[config.mk]
export PLATFORM = ihp-sg13g2
export DESIGN_NAME = jtag_lock_ctrl
export DESIGN_NICKNAME = d
export VERILOG_FILES = /design/src/rtl/jtag_lock_ctrl.sv
export SDC_FILE = /design/constraint.sdc
export NUM_CORES = 1
export LEC_CHECK = 0
export ABC_AREA = 1
export BUFFER_PORTS_ARGS = -buffer_cell sg13g2_buf_1
export CAP_MARGIN = 10
export CORE_MARGIN = 35
export CORE_UTILIZATION = 25
export DETAILED_ROUTE_END_ITERATION = 16
export PLACE_DENSITY = 0.41
export SYNTH_ARGS = -nofsm -noshare
export SYNTH_HDL_FRONTEND = slang
export SYNTH_SLANG_ARGS = --single-unit
[constraint.sdc]
create_clock -name clk -period 1.6 [get_ports clk]
set_input_delay 0.08 -clock clk [delete_from_list [all_inputs] [get_ports clk]]
set_output_delay 0.08 -clock clk [all_outputs]
set_load 0.005 [all_outputs]
[src/rtl/jtag_lock_ctrl.sv]
// Debug-access lock controller: gates JTAG behind a key compare with a retry penalty.
// Optional permanent lockout after MAX_ATTEMPTS failures: define JTAG_LOCK_CTRL_LOCKOUT_EN.
//
// state    | meaning
// LOCKED   | JTAG gated, waiting for a key
// CHECK    | compare the captured key
// UNLOCKED | JTAG open until lock_req
// PENALTY  | wait PENALTY_CYCLES after a wrong key
// LOCKOUT  | permanently locked until reset
module jtag_lock_ctrl #(
    parameter int                KEY_W          = 32,
    parameter logic [KEY_W-1:0]  UNLOCK_KEY     = 32'hA5A5_5A5A,
    parameter int                MAX_ATTEMPTS   = 3,
    parameter int                PENALTY_CYCLES = 16
) (
    input  logic             clk,
    input  logic             resetn,
    input  logic             lock_req,
    input  logic             key_valid,
    input  logic [KEY_W-1:0] key_in,
    output logic             key_ready,
    output logic             lock_jtag_status,
    output logic             unlock_ok,
    output logic             unlock_fail,
    output logic             lockout,
    output logic [3:0]       fail_cnt
);

    typedef enum logic [2:0] {
        LOCKED   = 3'd0,
        CHECK    = 3'd1,
        UNLOCKED = 3'd2,
        PENALTY  = 3'd3,
        LOCKOUT  = 3'd4
    } state_t;

    localparam logic [7:0] PEN_LOAD = 8'(PENALTY_CYCLES - 1);
`ifdef JTAG_LOCK_CTRL_LOCKOUT_EN
    localparam logic [3:0] MAX_A = 4'(MAX_ATTEMPTS);
`endif

    state_t           state_q, state_d;
    logic [KEY_W-1:0] key_q, key_d;
    logic [3:0]       fail_cnt_q, fail_cnt_d;
    logic [7:0]       pen_q, pen_d;
    logic             ok_q, ok_d;
    logic             fail_q, fail_d;
    logic             lock_q, lock_d;

    always_ff @(posedge clk or negedge resetn) begin
        if (!resetn) begin
            state_q    <= LOCKED;
            key_q      <= '0;
            fail_cnt_q <= '0;
            pen_q      <= '0;
            ok_q       <= 1'b0;
            fail_q     <= 1'b0;
            lock_q     <= 1'b1;
        end else begin
            state_q    <= state_d;
            key_q      <= key_d;
            fail_cnt_q <= fail_cnt_d;
            pen_q      <= pen_d;
            ok_q       <= ok_d;
            fail_q     <= fail_d;
            lock_q     <= lock_d;
        end
    end

    always_comb begin
        state_d    = state_q;
        key_d      = key_q;
        fail_cnt_d = fail_cnt_q;
        pen_d      = pen_q;
        ok_d       = 1'b0;
        fail_d     = 1'b0;
        case (state_q)
            LOCKED: begin
                if (key_valid) begin
                    key_d   = key_in;
                    state_d = CHECK;
                end
            end
            CHECK: begin
                if (lock_req) begin
                    key_d   = '0;
                    state_d = LOCKED;
                end else if (key_q == UNLOCK_KEY) begin
                    ok_d       = 1'b1;
                    fail_cnt_d = '0;
                    state_d    = UNLOCKED;
                end else begin
                    fail_d = 1'b1;
                    if (fail_cnt_q != 4'hF) fail_cnt_d = fail_cnt_q + 4'd1;
`ifdef JTAG_LOCK_CTRL_LOCKOUT_EN
                    if (fail_cnt_d >= MAX_A) begin
                        state_d = LOCKOUT;
                    end else begin
                        state_d = PENALTY;
                        pen_d   = PEN_LOAD;
                    end
`else
                    state_d = PENALTY;
                    pen_d   = PEN_LOAD;
`endif
                end
            end
            UNLOCKED: begin
                if (lock_req) state_d = LOCKED;
            end
            PENALTY: begin
                if (pen_q == 8'd0) state_d = LOCKED;
                else               pen_d   = pen_q - 8'd1;
            end
            LOCKOUT: state_d = LOCKOUT;
            default: state_d = LOCKED;
        endcase
        // Gate opens only once UNLOCKED has been held across an edge; re-lock is immediate.
        lock_d = !((state_q == UNLOCKED) && (state_d == UNLOCKED));
    end

    assign key_ready        = (state_q == LOCKED);
    assign lock_jtag_status = lock_q;
    assign unlock_ok        = ok_q;
    assign unlock_fail      = fail_q;
    assign fail_cnt         = fail_cnt_q;
`ifdef JTAG_LOCK_CTRL_LOCKOUT_EN
    assign lockout          = (state_q == LOCKOUT);
`else
    assign lockout          = 1'b0;
`endif

endmodule
[ihp-sg13g2_excerpts/config.mk]
# Excerpt of ihp-sg13g2/config.mk
# A value set with ?= is a default, which the design's own settings replace.
export DONT_USE_CELLS += \
sg13g2_lgcp_1 \
sg13g2_sighold \
sg13g2_slgcp_1 \
sg13g2_dfrbp_2
export MIN_ROUTING_LAYER    ?= Metal2
export MAX_ROUTING_LAYER    ?= Metal5
[ihp-sg13g2_excerpts/tech.lef]
# Excerpt of ihp-sg13g2/lef/sg13g2_tech.lef
LAYER Metal1
  TYPE ROUTING ;
  DIRECTION HORIZONTAL ;
  PITCH 0.42 ;
  WIDTH 0.16 ;
END Metal1
LAYER Metal2
  TYPE ROUTING ;
  DIRECTION VERTICAL ;
  PITCH 0.48 ;
  WIDTH 0.20 ;
END Metal2
LAYER Metal3
  TYPE ROUTING ;
  DIRECTION HORIZONTAL ;
  PITCH 0.42 ;
  WIDTH 0.20 ;
END Metal3
LAYER Metal4
  TYPE ROUTING ;
  DIRECTION VERTICAL ;
  PITCH 0.48 ;
  WIDTH 0.20 ;
END Metal4
LAYER Metal5
  TYPE ROUTING ;
  DIRECTION HORIZONTAL ;
  PITCH 0.42 ;
  WIDTH 0.20 ;
END Metal5
# Excerpt of ihp-sg13g2/lef/sg13g2_stdcell.lef
SITE CoreSite
  CLASS CORE ;
  SIZE 0.48 BY 3.78 ;
END CoreSite
[ihp-sg13g2_excerpts/setRC.tcl]
# Excerpt of ihp-sg13g2/setRC.tcl
# kohm/um and pF/um, for estimates until the routed wires are extracted.
set_layer_rc -layer Metal2 -resistance 2.53519E-03 -capacitance 1.69121E-04
set_layer_rc -layer Metal3 -resistance 1.54329E-03 -capacitance 1.82832E-04
set_layer_rc -layer Metal4 -resistance 6.31424E-04 -capacitance 1.66454E-04
set_layer_rc -layer Metal5 -resistance 6.84051E-04 -capacitance 8.57431E-05
set_wire_rc -signal -resistance 2.07259E-03 -capacitance 1.73072E-04
set_wire_rc -clock -resistance 2.48603E-03 -capacitance 1.44812E-04
[ihp-sg13g2_excerpts/cells.lib]
/* Excerpt of the cell library that the flow read, with its values unchanged. It holds, for a
   selection of cell families, the type with the most instances after synthesis (run 1). Some cells
   of the worst setup path after synthesis (run 1) are included. Delay tables are given for some
   arcs of that path, cut to the rows and columns near its slews and loads. Further tables are
   examples, with their first few index points only. Other cells, attributes and tables are omitted.
   */
/* ihp-sg13g2/lib/sg13g2_stdcell_typ_1p20V_25C.lib */
library (sg13g2_stdcell_typ_1p20V_25C) {
  delay_model : table_lookup;
  capacitive_load_unit (1,pf);
  leakage_power_unit : "1pW";
  time_unit : "1ns";
  voltage_unit : "1V";
  nom_temperature : 25;
  nom_voltage : 1.2;
  operating_conditions (sg13g2_stdcell_typ_1p20V_25C) {
    process : 1;
    temperature : 25;
    voltage : 1.2;
  }
  lu_table_template (TIMING_DELAY_7x7ds1) {
    variable_1 : input_net_transition;
    variable_2 : total_output_net_capacitance;
  }
  power_lut_template (passive_POWER_7x1ds1) {
    variable_1 : input_transition_time;
  }
  cell (sg13g2_dfrbpq_1) {
    area : 48.9888;
    cell_leakage_power : 510.516;
    pin (Q) {
      direction : "output";
      function : "IQ";
      timing () {
        related_pin : "CLK";
        timing_sense : non_unate;
        timing_type : rising_edge;
        cell_fall (TIMING_DELAY_7x7ds1) {
          index_1 ("0.0186, 0.0966, 0.174");
          index_2 ("0.001, 0.0234");
          values ( \
            "0.154285, 0.209118", \
            "0.191894, 0.246853", \
            "0.217177, 0.272107" \
          );
        }
      }
    }
    pin (CLK) {
      direction : "input";
      capacitance : 0.00276968;
      rise_capacitance : 0.00296935;
      fall_capacitance : 0.00253673;
      internal_power () {
        rise_power (passive_POWER_7x1ds1) {
          index_1 ("0.0186, 0.0966");
          values ( \
            "0.0110468, 0.0106605" \
          );
        }
      }
    }
    pin (D) {
      direction : "input";
      capacitance : 0.00141962;
      rise_capacitance : 0.00140953;
      fall_capacitance : 0.00142972;
    }
    pin (RESET_B) {
      direction : "input";
      capacitance : 0.00508666;
      rise_capacitance : 0.00509659;
      fall_capacitance : 0.00507838;
    }
    ff (IQ,IQN) {
      clear : "RESET_B'";
      clocked_on : "CLK";
      next_state : "D";
    }
  }
  cell (sg13g2_inv_1) {
    area : 5.4432;
    cell_leakage_power : 63.0032;
    pin (Y) {
      direction : "output";
      function : "!(A)";
    }
    pin (A) {
      direction : "input";
      capacitance : 0.00286745;
      rise_capacitance : 0.0029192;
      fall_capacitance : 0.00281571;
    }
  }
  cell (sg13g2_nand2_1) {
    area : 7.2576;
    cell_leakage_power : 81.2456;
    pin (Y) {
      direction : "output";
      function : "!(A*B)";
    }
    pin (A) {
      direction : "input";
      capacitance : 0.00288593;
      rise_capacitance : 0.00292764;
      fall_capacitance : 0.00284422;
    }
    pin (B) {
      direction : "input";
      capacitance : 0.00297812;
      rise_capacitance : 0.00309603;
      fall_capacitance : 0.0028602;
    }
  }
  cell (sg13g2_nand2_2) {
    area : 10.8864;
    pin (Y) {
      direction : "output";
      function : "!(A*B)";
      timing () {
        related_pin : "A";
        timing_sense : negative_unate;
        timing_type : combinational;
        cell_fall (TIMING_DELAY_7x7ds1) {
          index_1 ("0.0186, 0.0966");
          index_2 ("0.001, 0.0468");
          values ( \
            "0.027759, 0.128487", \
            "0.0486642, 0.169885" \
          );
        }
      }
    }
    pin (A) {
      direction : "input";
      capacitance : 0.00559162;
      rise_capacitance : 0.00568422;
      fall_capacitance : 0.00549903;
    }
    pin (B) {
      direction : "input";
      capacitance : 0.00571313;
      rise_capacitance : 0.00595231;
      fall_capacitance : 0.00547395;
    }
  }
  cell (sg13g2_nor2_2) {
    area : 10.8864;
    pin (Y) {
      direction : "output";
      function : "!(A+B)";
      timing () {
        related_pin : "A";
        timing_sense : negative_unate;
        timing_type : combinational;
        cell_rise (TIMING_DELAY_7x7ds1) {
          index_1 ("0.0186, 0.0966");
          index_2 ("0.001, 0.0234");
          values ( \
            "0.0393946, 0.106203", \
            "0.0627281, 0.136898" \
          );
        }
      }
    }
    pin (A) {
      direction : "input";
      capacitance : 0.00580332;
      rise_capacitance : 0.0057576;
      fall_capacitance : 0.00584904;
    }
    pin (B) {
      direction : "input";
      capacitance : 0.00560432;
      rise_capacitance : 0.00575112;
      fall_capacitance : 0.00545751;
    }
  }
  cell (sg13g2_nor3_2) {
    area : 16.3296;
    pin (Y) {
      direction : "output";
      function : "!(A+B+C)";
      timing () {
        related_pin : "C";
        timing_sense : negative_unate;
        timing_type : combinational;
        cell_rise (TIMING_DELAY_7x7ds1) {
          index_1 ("0.0966, 0.174, 0.3294");
          index_2 ("0.001, 0.0468, 0.078");
          values ( \
            "0.0695274, 0.282839, 0.420789", \
            "0.0837911, 0.313448, 0.451341", \
            "0.103388, 0.372808, 0.514885" \
          );
        }
      }
    }
    pin (A) {
      direction : "input";
      capacitance : 0.00575969;
      rise_capacitance : 0.00569391;
      fall_capacitance : 0.00582547;
    }
    pin (B) {
      direction : "input";
      capacitance : 0.0057518;
      rise_capacitance : 0.00575015;
      fall_capacitance : 0.00575344;
    }
    pin (C) {
      direction : "input";
      capacitance : 0.00557185;
      rise_capacitance : 0.00574315;
      fall_capacitance : 0.00540054;
    }
  }
}
### Use of the excerpt's cells after synthesis (run 1)

Instances and area
* nand2_1: number 74, area of all instances 537.1 µm²
* dfrbpq_1: number 50, area of all instances 2449.4 µm²
* inv_1: number 49, area of all instances 266.7 µm²
* nand2_2: number 3, area of all instances 32.7 µm²
* nor3_2: number 1, area of all instances 16.3 µm²
* nor2_2: number 1, area of all instances 10.9 µm²
* other types (15): number 110, area of all instances 965.2 µm²
* all cells: number 288, area of all instances 4278.3 µm²

### Slew, load and delay along the worst setup path after synthesis (run 1)

No wires, ideal clock.

* kind: flip-flop to flip-flop
* launch clock arrival: 0.0000 ns

Arc by arc
* dfrbpq_1: arc CLK->Q, edges rise->fall, input transition 0.0000 ns, fanout 4, output load 0.0152 pF, arc delay 0.1802 ns, arrival at the output 0.1802 ns
* nor2_2: arc A->Y, edges fall->rise, input transition 0.0553 ns, fanout 3, output load 0.0081 pF, arc delay 0.0727 ns, arrival at the output 0.2528 ns
* nand3_1: arc A->Y, edges rise->fall, input transition 0.0585 ns, fanout 4, output load 0.0140 pF, arc delay 0.1394 ns, arrival at the output 0.3923 ns
* nor3_2: arc C->Y, edges fall->rise, input transition 0.1405 ns, fanout 3, output load 0.0088 pF, arc delay 0.1153 ns, arrival at the output 0.5076 ns
* nand3_1: arc A->Y, edges rise->fall, input transition 0.1078 ns, fanout 2, output load 0.0085 pF, arc delay 0.1222 ns, arrival at the output 0.6298 ns
* nand2_2: arc A->Y, edges fall->rise, input transition 0.1056 ns, fanout 7, output load 0.0232 pF, arc delay 0.0852 ns, arrival at the output 0.7149 ns
* nand2_2: arc A->Y, edges rise->fall, input transition 0.0707 ns, fanout 8, output load 0.0228 pF, arc delay 0.0961 ns, arrival at the output 0.8111 ns
* nor2_1: arc B->Y, edges fall->rise, input transition 0.0850 ns, fanout 1, output load 0.0030 pF, arc delay 0.0676 ns, arrival at the output 0.8787 ns
* nor2_1: arc B->Y, edges rise->fall, input transition 0.0565 ns, fanout 1, output load 0.0014 pF, arc delay 0.0335 ns, arrival at the output 0.9122 ns

* arrival time: 0.9122 ns
* required time: 1.4809 ns
* path slack: 0.5687 ns

==> results.md, run 1 <==
Clock tree:
- The number of clock sinks seen by CTS is 50.
- The TritonCTS clock tree is built.
- Clock tree synthesis inserted a total of 9 buffers.
- The clock latency reported for the late side of the worst-skew pair is 230 ps.
- The depth of the CTS H-tree is 3.
- Clock-pin slew was measured on the worst setup and hold paths at 50 ps.
- The clock root buffer is sg13g2_buf_4.
- In this run the deepest clock path goes through 2 buffers.

Critical path:
- The worst flop-to-flop path endpoint is fail_cnt[1].
- The critical path data required time is 1720 ps.
- Tracing the worst setup path back leads to its startpoint at state_q[0].
- Measured in cells, the most critical reg-to-reg path has a length of 7.
- The worst setup path is of the reg2reg kind.
- The startpoint identified for the worst register-to-register timing path is state_q[0].
- The largest fanout of any net on the critical path is 5.
- Data on the critical path arrives at its endpoint at 1450 ps.
- The capturing element type of the critical path is a flip-flop.
- The worst setup path is launched from a flip-flop.
- In this run the register-to-register setup slack is 270 ps.

Min path:
- The worst-case hold path end point is key_q[16].
- The launch point of the worst hold path is key_in[16].
- The number of stages on the worst hold path is 3.
- The class of the most critical hold timing path is in2reg.

Global route:
- The Metal3 track demand over resource in global routing is 0.05332.
- The global-route Metal4 utilization is 0.
- The via count of the first global-routing pass is 2,127.
- The global-route wire length before repair is 14.28 mm.
- The total routing resource utilization after global routing is 0.03259.
- In the global route stage, Metal2 resource usage came out at 0.07971.
- Global routing finished with a remaining overflow of 0.
- The global routing stage identified its most utilized layer as Metal2.
- Entering global routing, the biggest net connects 9 pins.
- The initial antenna violation count is 0.

STA:
- Clock skew on the completed layout was measured at 4.660 ps.
- The worst hold margin is 15.82 ps.
- Setup violations remaining at the end of the flow were counted as 0.
- Headroom to the max-slew limit came out at 0.8706.
- In the final timing run, aggregate negative setup slack is 0 ps.
- The final period demand of the worst path is 1325 ps.
- The count of final max-slew check failures is 0.
- The hold violation total from the final report is 0.
- Setup repair after global routing left no endpoint under its margin.
- The max-fanout violation count came to 0.
- The final clock period utilization by the worst path is 0.8284.
- The measured slew at the worst slew-check pin is 324.5 ps.
- For this run, the top clock speed supported by timing is 0.7545 GHz.

Finish:
- The library cells used most frequently in the layout, excluding fill and tap cells, are sg13g2_nand2_1, sg13g2_buf_1, sg13g2_inv_1, sg13g2_dfrbpq_1, sg13g2_o21ai_1.
- Fill cells in the final layout number 1,130.
- The most common library cell in the layout ignoring fill and taps is sg13g2_nand2_1.
- Once layout is complete, the cells apart from fillers number 366.
- The fraction of layout cells with a size suffix above 1 is 0.04098.
- The final net count is 398.
- The number of antenna diodes in the final layout is 0.
- Relative to the synthesized area, the layout overhead comes to 16.45%.

Placement:
- At the end of routability-driven placement, the weighted congestion stood at 0.4907.
- Once placement completed, the tool counted placed cells totaling 342.
- Buffers placed on the I/O ports in this run total 43.
- Summed over all nets, the half-perimeter wirelength after detailed placement is 7.293 mm.

Pwr:
- For this design the ratio of total power to cell area is 790.2 mW/mm^2.
- The worst-case IR drop observed on VDD is 15.68 mV.
- The final total power is 3.937 mW.
- The static leakage power is 716.6 nW.

Routing:
- The DRC violations left is 0.
- For this block, the initial DRC count from the detailed router was 76.
- The first-pass iteration count of the detailed router is 4.
- Dividing the detail-routed wire length by the instance count gives 25.14 um.
- Across all layers, the routed design uses 1,941 vias.
- The detailed-route vias per instance is 5.303.
- The number of nets with antenna violations after routing is 0.
- The post-detailed-routing wire length is 9.203 mm.

Run:
- The max-cap check violation count is 0.

Synthesis:
- The gate count of the mapped netlist is 288.
- The average instance in the mapped netlist occupies 14.86 um^2.
- For this run, the number of Yosys warnings is 1.
- The number of storage elements in the synthesis netlist is 50.
- In this run, distinct cell masters in the synthesized netlist total 21.
- After synthesis the cells add up to 0.004278 mm^2.
- The net count after synthesis is 324.
- The sequential fraction of the synthesis area is 0.5725.

Status:
- The run finished with clean final reports.

Floorplanning:
- The tap cell count is 0.
- The standard cell core area is 0.01629 mm^2.
- The width of the chip is 200.8 um.
- The floorplan step set the die height to 200.8 um.
- The die outline area is 0.04033 mm^2.
- The floorplan has 33 rows.
- The initial utilization of the core area, before any placement, comes to 0.2627.
- The number of I/O pins is 45.
==> report_power, final <==
part           total [mW]  switching [mW]  internal, mW
sequential           2.59           0.205          2.39
clock               0.512           0.293         0.219
combinational       0.830           0.517         0.312
total                3.94            1.01          2.92
==> logic make-up after synthesis <==
family / Yosys count / synth area share
compound gates: 40 / 0.08523
simple gates: 138 / 0.2578
buf+inv: 57 / 0.07591
xor+xnor: 2 / 0.006785
flops: 50 / 0.5725
other cells: 1 / 0.001696
==> worst max path at each step <==
| stage | to | slack, ps | cells after the start |
|---|---|---|---|
| global placement | fail_cnt[1] | 280 | 7 |
| CTS | fail_cnt[2] | 260 | 7 |
| detailed placement | fail_cnt[2] | 280 | 7 |
| finish | fail_cnt[1] | 270 | 7 |
| floorplan | pen_q[1] | 570 | 8 |
| global route | fail_cnt[2] | 70 | 7 |
==> cells in the mapped netlist <==
| cell type | count | share of area |
|---|---|---|
| sg13g2_xor2_1 | 1 | 0.0034 |
| sg13g2_nand2_2 | 3 | 0.0076 |
| sg13g2_o21ai_1 | 33 | 0.070 |
| sg13g2_nor2_1 | 24 | 0.041 |
| sg13g2_buf_1 | 8 | 0.014 |
| sg13g2_nor2_2 | 1 | 0.0025 |
| sg13g2_tielo | 1 | 0.0017 |
| sg13g2_nand2_1 | 74 | 0.13 |
| sg13g2_nand2b_1 | 1 | 0.0021 |
| sg13g2_dfrbpq_1 | 50 | 0.57 |
| sg13g2_nor3_1 | 5 | 0.011 |
| sg13g2_nand3_1 | 16 | 0.034 |
| sg13g2_and3_1 | 1 | 0.0030 |
| sg13g2_nor2b_1 | 6 | 0.013 |
| sg13g2_a21oi_1 | 6 | 0.013 |
| sg13g2_nor3_2 | 1 | 0.0038 |
| sg13g2_nor4_1 | 3 | 0.0076 |
| sg13g2_nand4_1 | 3 | 0.0076 |
| sg13g2_a22oi_1 | 1 | 0.0025 |
| sg13g2_inv_1 | 49 | 0.062 |
| sg13g2_xnor2_1 | 1 | 0.0034 |
==> sequential cells by signal (all words and copies together), names as in the netlist <==
register	count
fail_cnt	4
unlock_ok	1
unlock_fail	1
state_q	3
pen_q	8
key_q	32
lock_jtag_status	1
==> critical path, stage by stage, from the launching register on <==
cell             delay [ps]
sg13g2_dfrbpq_1         210
sg13g2_inv_1             60
sg13g2_nor3_1           130
sg13g2_nor2b_1          280
sg13g2_nand3_1          300
sg13g2_nand2_1          130
sg13g2_nand2_1           80
sg13g2_nand2_1           30
==> through the flow <==
step | setup slack (ps) | cell area [um^2] | utilization
finish | 274.6 | 4982 | 0.3059
global route | 71.79 | 4982 | 0.3059
CTS | 255.4 | 4917 | 0.3019
detailed placement | 277.4 | 4672 | 0.2869
global placement | 276.9 | 4672 | 0.2869
floorplan | 568.7 | 4278 | -
==> routing by layer <==
metal / share of wire / wire length [um]
Metal5: 0 / 0
Metal4: 0.0041 / 38
Metal3: 0.47 / 4347
Metal2: 0.52 / 4817
==> repair_timing <==
| action | CTS | global route |
|---|---|---|
| setup buffers | 0 | 0 |
| gates resized for setup | 0 | 0 |
| hold buffers | 5 | 4 |
| hold endpoints to repair | 5 | 4 |
==> layout make-up <==
cell class | count | area (um^2) | area share
Multi-Input combinational cell | 180 | 1497 | 0.3004
Sequential cell | 50 | 2449 | 0.4916
Timing Repair Buffer | 71 | 598.8 | 0.1202
Clock buffer | 9 | 130.6 | 0.02622
Tie cell | 1 | 7.258 | 0.001457
Inverter | 49 | 266.7 | 0.05353
Clock inverter | 6 | 32.66 | 0.006555
Power figures use the tool's default switching activity.
==> run 2: changes to the inputs <==
--- a/config.mk
+++ b/config.mk
@@ -11,7 +11,7 @@
 export CORE_MARGIN = 35
 export CORE_UTILIZATION = 25
 export DETAILED_ROUTE_END_ITERATION = 16
-export PLACE_DENSITY = 0.41
+export PLACE_DENSITY = 0.43
 export SYNTH_ARGS = -nofsm -noshare
 export SYNTH_HDL_FRONTEND = slang
 export SYNTH_SLANG_ARGS = --single-unit
==> constraint.sdc (replaced) <==
create_clock -name clk -period 1.2 [get_ports clk]
set_input_delay 0.06 -clock clk [delete_from_list [all_inputs] [get_ports clk]]
set_output_delay 0.06 -clock clk [all_outputs]
set_load 0.005 [all_outputs]
==> results.md, run 2 (synthesized netlist as in run 1, its figures left out) <==
Status:
- Status: completed (unchanged).

Global route:
- The largest net degree at the start of global routing is 9 (unchanged).
- The via count of the first global-routing pass is 2,230 (was 2,127).
- The initial antenna violation count is 0 (unchanged).
- The Metal2 global-route usage was 0.07697 (was 0.07971).
- The global route total overflow came to 0 (unchanged).
- The total routing resource utilization after global routing is 0.03157 (was 0.03259).
- The global-route Metal4 utilization is 0 (unchanged).
- The global-route wire length before repair is 14.12 mm (was 14.28 mm).
- The Metal3 track demand over resource in global routing is 0.05185 (was 0.05332).
- The highest-utilization routing layer at the global route stage is Metal2 (unchanged).

Finish:
- The post-route core utilization came to 0.3411 (was 0.3059).
- The largest register by flop count is key_q (unchanged).
- The fraction of layout cells with a size suffix above 1 was 0.08867 (was 0.04098).
- The final net count came to 438 (was 398).
- The flip-flop count of the largest register, all copies and words added is 32 (unchanged).
- The count of inserted antenna diode cells was 0 (unchanged).
- Commonest cells after routing, fill and taps aside: sg13g2_buf_1, sg13g2_nand2_1, sg13g2_inv_1, sg13g2_dfrbpq_1, sg13g2_o21ai_1 (was sg13g2_nand2_1, sg13g2_buf_1, sg13g2_inv_1, sg13g2_dfrbpq_1, sg13g2_o21ai_1).
- The final cell count without fillers came to 406 (was 366).
- The post-synthesis to final-layout area growth was 29.86% (was 16.45%).
- The most common library cell in the layout ignoring fill and taps is sg13g2_buf_1 (was sg13g2_nand2_1).

Floorplanning:
- The initial cell density of the core is 0.2627 (unchanged).
- The site row count is 33 (unchanged).
- The standard cell core area is 0.01629 mm^2 (unchanged).
- The tap cell count is 0 (unchanged).
- The die outline area is 0.04033 mm^2 (unchanged).
- The width of the chip is 200.8 um (unchanged).
- The number of I/O pins is 45 (unchanged).
- The vertical die dimension is 200.8 um (unchanged).

Routing:
- The DRC violations left came to 0 (unchanged).
- The detailed router's first-iteration violation count is 54 (was 76).
- The post-detailed-routing wire length is 9.221 mm (was 9.203 mm).
- The number of nets with antenna violations after routing is 0 (unchanged).
- The first-pass iteration count of the detailed router came to 4 (unchanged).
- The number of vias in the routed layout is 2,074 (was 1,941).
- The detailed-route vias per instance is 5.108 (was 5.303).
- The routed wire length per instance is 22.71 um (was 25.14 um).

STA:
- The worst hold margin is 6.278 ps (was 15.82 ps).
- The final setup violation count is 0 (unchanged).
- The max-fanout violation count is 0 (unchanged).
- The sum of negative setup slack is 0 ps (unchanged).
- The worst slew margin relative to its limit is 0.9101 (was 0.8706).
- The least setup slack across all paths after layout was 73.08 ps (was 274.6 ps).
- The final period demand of the worst path is 1127 ps (was 1325 ps).
- The measured slew at the worst slew-check pin came to 225.4 ps (was 324.5 ps).
- The count of final max-slew check failures is 0 (unchanged).
- The largest clock skew in the final design is 5.066 ps (was 4.660 ps).
- The hold violation total from the final report is 0 (unchanged).
- The final clock period utilization by the worst path is 0.9391 (was 0.8284).
- The upper clock frequency limit is 0.8874 GHz (was 0.7545 GHz).

Clock tree:
- The number of clock sinks seen by CTS was 50 (unchanged).
- The depth of the CTS H-tree is 3 (unchanged).
- The TritonCTS buffer count was 9 (unchanged).
- The TritonCTS clock tree is built (unchanged).
- The clock latency reported for the late side of the worst-skew pair is 240 ps (was 230 ps).
- The largest buffer count on any clock path is 2 (unchanged).
- The clock slew at the register clock pins of the worst setup and hold paths is 50 ps (about the same).
- The clock root buffer is sg13g2_buf_4 (unchanged).

Placement:
- The count of buffers from port buffering was 43 (unchanged).
- The placer congestion estimate is 0.4988 (was 0.4907).
- The final HPWL from detailed placement was 7.340 mm (was 7.293 mm).
- The number of cells after detailed placement is 354 (was 342).
- The worst setup slack before clock tree synthesis is 3.855 ps (was 277.4 ps).

Pwr:
- The power density of the placed cells is 978.2 mW/mm^2 (was 790.2 mW/mm^2).
- The static leakage power is 686.6 nW (was 716.6 nW).
- The peak supply drop is 18.94 mV (was 15.68 mV).

Critical path:
- The startpoint type of the worst setup path is a flip-flop (unchanged).
- The capturing element type of the critical path was a flip-flop (unchanged).
- The critical path start-end classification is reg2reg (unchanged).
- The worst stage delay on the critical path was 200 ps (was 300 ps).
- The largest fanout of any net on the critical path is 8 (was 5).
- The critical path data required time was 1330 ps (was 1720 ps).
- The arrival time reported for the critical path endpoint is 1250 ps (was 1450 ps).
- List of cells traversed by the critical path: nor2_2 -> nand3_1 -> nor3_2 -> nand3_1 -> nand2_2 -> nand2_2 -> buf_8 -> nor2_1 -> nor2_1 (was inv_1 -> nor3_1 -> nor2b_1 -> nand3_1 -> nand2_1 -> nand2_1 -> nand2_1).
- The slowest cell on the critical path is sg13g2_dfrbpq_2 (was sg13g2_nand3_1).

Run:
- The max-cap check violation count is 0 (unchanged).

Min path:
- The class of the most critical hold timing path is in2reg (unchanged).
## run 2: changes by cell type in the layout (fill, tap and decap cells not counted), moves of 3 or more
| cell | previous run | this run |
|---|---|---|
| sg13g2_buf_1 | 61 | 75 |
| sg13g2_buf_2 | 1 | 4 |
| sg13g2_buf_8 | 0 | 3 |
| sg13g2_dlygate4sd3_1 | 9 | 27 |
| sg13g2_nand2_1 | 74 | 69 |
| sg13g2_nand2_2 | 3 | 8 |
| sg13g2_nor2_1 | 24 | 21 |
| sg13g2_nor2_2 | 1 | 4 |
## run 2: metrics by stage
step / power [mW] / cell area (um^2)
2_1_floorplan: 4.166 / 4278
3_3_place_gp: 4.678 / 4803
3_5_place_dp: 4.682 / 4803
4_1_cts: 5.399 / 5400
5_1_grt: 5.769 / 5556
6_report: 5.434 / 5556
## run 2: critical path: cells and delay by family (launching register included)
kind | cells | cell delay [ps]
buf+inv | 1 | 90
simple gates | 8 | 710
flops | 1 | 200
## run 2: cell type report
type                            instances  area [um^2]
Clock buffer                            9        130.6
Clock inverter                          6        32.66
Fill cell                            1112        10730
Inverter                               49        266.7
Multi-Input combinational cell        180         1544
Sequential cell                        50         2453
Tie cell                                1        7.258
Timing Repair Buffer                  111         1121
## run 2: timing repair
item,CTS,global route
cloned,0,0
endpoints found under the setup margin,3,11
gates resized for setup,1,12
hold buffers,25,2
pin swaps,1,6
setup buffers,2,8
endpoints found under the hold margin,25,2
## run 2: layer usage
metal	vias up	wire [um]
Metal2	887	5043
Metal3	11	4130
Metal1	1176	-
Metal5	-	0
Metal4	0	47
## run 2: final timing paths
path	startpoint	end	cells past startpoint	slack [ps]
max	pen_q[0]	pen_q[1]	9	70
min	key_in[20]	key_q[20]	3	6
min reg2reg	key_q[18]	key_q[18]	2	290
max in group asynchronous	resetn	key_q[16]	3	710
min in group asynchronous	resetn	unlock_ok	1	120
max reg2reg	pen_q[0]	pen_q[1]	9	70
## run 2: power by group
| group | switching, mW | internal (mW) |
|---|---|---|
| combinational | 0.715 | 0.583 |
| sequential | 0.278 | 3.19 |
| clock | 0.372 | 0.292 |
==> run 3: changes to the inputs <==
--- a/config.mk
+++ b/config.mk
@@ -11,7 +11,7 @@
 export CORE_MARGIN = 35
 export CORE_UTILIZATION = 25
 export DETAILED_ROUTE_END_ITERATION = 16
-export PLACE_DENSITY = 0.43
+export PLACE_DENSITY = 0.41
 export SYNTH_ARGS = -nofsm -noshare
 export SYNTH_HDL_FRONTEND = slang
 export SYNTH_SLANG_ARGS = --single-unit
==> constraint.sdc (replaced) <==
create_clock -name clk -period 1.3 [get_ports clk]
set_input_delay 0.065 -clock clk [delete_from_list [all_inputs] [get_ports clk]]
set_output_delay 0.065 -clock clk [all_outputs]
set_load 0.005 [all_outputs]
==> results.md, run 3 (synthesized netlist as in run 1, its figures left out) <==
Placement:
- The final HPWL from detailed placement is 7.420 mm (was 7.340 mm).
- The count of buffers from port buffering is 43 (unchanged).
- The worst setup slack before clock tree synthesis was 8.066 ps (was 3.855 ps).
- The placer congestion estimate is 0.4919 (was 0.4988).

Finish:
- The most common library cell in the layout ignoring fill and taps was sg13g2_nand2_1 (was sg13g2_buf_1).
- The number of inserted filler cells in the final layout is 1,112 (unchanged).
- The count of inserted antenna diode cells is 0 (unchanged).
- The largest register by flop count was key_q (unchanged).
- The fraction of layout cells with a size suffix above 1 came to 0.05928 (was 0.08867).
- The final net count is 420 (was 438).
- The post-synthesis to final-layout area growth was 24.05% (was 29.86%).
- The flip-flop count of the largest register, all copies and words added is 32 (unchanged).
- Commonest cells after routing, fill and taps aside: sg13g2_nand2_1, sg13g2_buf_1, sg13g2_inv_1, sg13g2_dfrbpq_1, sg13g2_o21ai_1 (was sg13g2_buf_1, sg13g2_nand2_1, sg13g2_inv_1, sg13g2_dfrbpq_1, sg13g2_o21ai_1).

Floorplanning:
- The width of the chip came to 200.8 um (unchanged).
- The die outline area is 0.04033 mm^2 (unchanged).
- The initial cell density of the core is 0.2627 (unchanged).
- The site row count came to 33 (unchanged).
- The standard cell core area is 0.01629 mm^2 (unchanged).
- The vertical die dimension is 200.8 um (unchanged).
- The tap cell count is 0 (unchanged).
- The number of I/O pins was 45 (unchanged).

Pwr:
- The power density of the placed cells is 920.9 mW/mm^2 (was 978.2 mW/mm^2).
- The static leakage power is 700.4 nW (was 686.6 nW).
- The final total power is 4.887 mW (was 5.434 mW).
- The peak supply drop is 9.435 mV (was 18.94 mV).

STA:
- The worst slew margin relative to its limit is 0.8721 (was 0.9101).
- The max-fanout violation count is 0 (unchanged).
- Setup repair after global routing left no endpoint under its margin.
- The measured slew at the worst slew-check pin is 320.6 ps (was 225.4 ps).
- The least setup slack across all paths after layout is 109.9 ps (was 73.08 ps).
- The hold violation total from the final report is 0 (unchanged).
- The worst hold margin was 17.95 ps (was 6.278 ps).
- The largest clock skew in the final design is 5.672 ps (was 5.066 ps).
- The final clock period utilization by the worst path is 0.9154 (was 0.9391).
- The final period demand of the worst path is 1190 ps (was 1127 ps).
- The upper clock frequency limit came to 0.8403 GHz (was 0.8874 GHz).
- The count of final max-slew check failures is 0 (unchanged).
- The sum of negative setup slack is 0 ps (unchanged).
- The final setup violation count is 0 (unchanged).

Clock tree:
- The clock slew at the register clock pins of the worst setup and hold paths is 50 ps (about the same).
- The clock latency reported for the late side of the worst-skew pair is 230 ps (was 240 ps).
- The depth of the CTS H-tree was 3 (unchanged).
- The clock root buffer is sg13g2_buf_4 (unchanged).
- The TritonCTS buffer count is 9 (unchanged).
- The number of clock sinks seen by CTS came to 50 (unchanged).
- The TritonCTS clock tree is built (unchanged).
- The largest buffer count on any clock path is 2 (unchanged).

Critical path:
- The startpoint type of the worst setup path is a flip-flop (unchanged).
- The capturing element type of the critical path is a flip-flop (unchanged).
- The arrival time reported for the critical path endpoint came to 1300 ps (was 1250 ps).
- The critical path data required time is 1410 ps (was 1330 ps).
- The largest fanout of any net on the critical path is 6 (was 8).
- The critical path start-end classification is reg2reg (unchanged).

Routing:
- The DRC violations left came to 0 (unchanged).
- The wire length the detailed router placed on Metal2 was 5.142 mm (was 5.043 mm).
- The number of nets with antenna violations after routing is 0 (unchanged).
- The detailed-route vias per instance is 5.147 (was 5.108).
- The detailed router's first-iteration violation count is 68 (was 54).
- The first-pass iteration count of the detailed router came to 4 (unchanged).
- The detailed-routed wire length on Metal3 is 4.141 mm (was 4.130 mm).
- The post-detailed-routing wire length is 9.301 mm (was 9.221 mm).
- The routed wire length per instance is 23.97 um (was 22.71 um).
- The number of vias in the routed layout is 1,997 (was 2,074).
- The routed wire length on Metal4 is 17 um (was 47 um).

Min path:
- The class of the most critical hold timing path is in2reg (unchanged).

Global route:
- The total routing resource utilization after global routing is 0.03267 (was 0.03157).
- The largest net degree at the start of global routing is 9 (unchanged).
- The global route total overflow came to 0 (unchanged).
- The via count of the first global-routing pass is 2,176 (was 2,230).
- The global-route wire length before repair is 14.42 mm (was 14.12 mm).
- The initial antenna violation count is 0 (unchanged).

Run:
- The max-cap check violation count is 0 (unchanged).

Status:
- Status: completed (unchanged).
==> run 3: where the power goes <==
group	switching, mW	internal, mW
Sequential	0.257	2.94
Combinational	0.629	0.447
Clock	0.342	0.269
==> run 3: cell type report <==
type	instances	area, um^2	share of cell area
flip-flops and latches	50	2449	0.4615
inverters	49	266.7	0.05026
multi-input cells	180	1501	0.2827
repair buffers	93	919.9	0.1733
clock inverters	6	32.66	0.006154
clock buffers	9	130.6	0.02462
tie cells	1	7.258	0.001368
==> run 3: through the flow <==
stage            util  instances  area, um^2
6_report       0.3259        388        5307
5_1_grt        0.3259        388        5307
4_1_cts        0.3235        385        5269
3_5_place_dp   0.2912        348        4743
3_3_place_gp   0.2912        348        4743
2_1_floorplan       -        288        4278
==> run 3: layer usage <==
layer	global-route usage	share of wire	vias to the layer above
Metal4	0	0.0018	0
Metal2	0.08180	0.55	859
Metal3	0.05193	0.45	3
Metal5	0	0	-
Metal1	-	-	1135
==> run 3: worst paths after layout <==
| path | from | to | slack (ps) | cells after the start |
|---|---|---|---|---|
| min reg2reg | key_q[4] | key_q[4] | 290 | 2 |
| min in group asynchronous | resetn | state_q[0] | 170 | 1 |
| max in group asynchronous | resetn | key_q[30] | 760 | 3 |
| min | key_in[2] | key_q[2] | 20 | 3 |
| max | pen_q[0] | pen_q[4] | 110 | 8 |
| max reg2reg | pen_q[0] | pen_q[4] | 110 | 8 |
==> run 3: what timing repair did <==
| item | 4_1_cts | 5_1_grt |
|---|---|---|
| resized for setup | 1 | 0 |
| pin swaps | 0 | 2 |
| hold endpoints to repair | 22 | 1 |
| endpoints found under the setup margin | 2 | 5 |
| cloned | 0 | 0 |
| hold buffers | 22 | 1 |
| setup buffers | 0 | 2 |
==> run 3: worst max-delay path, cell delays in order (launching register included) <==
cell,delay (ps)
sg13g2_dfrbpq_1,230
sg13g2_nor2_2,80
sg13g2_nand3_1,130
sg13g2_nor3_2,130
sg13g2_nand3_1,150
sg13g2_nand2_2,60
sg13g2_buf_1,130
sg13g2_nand3_1,100
sg13g2_nand2_1,50
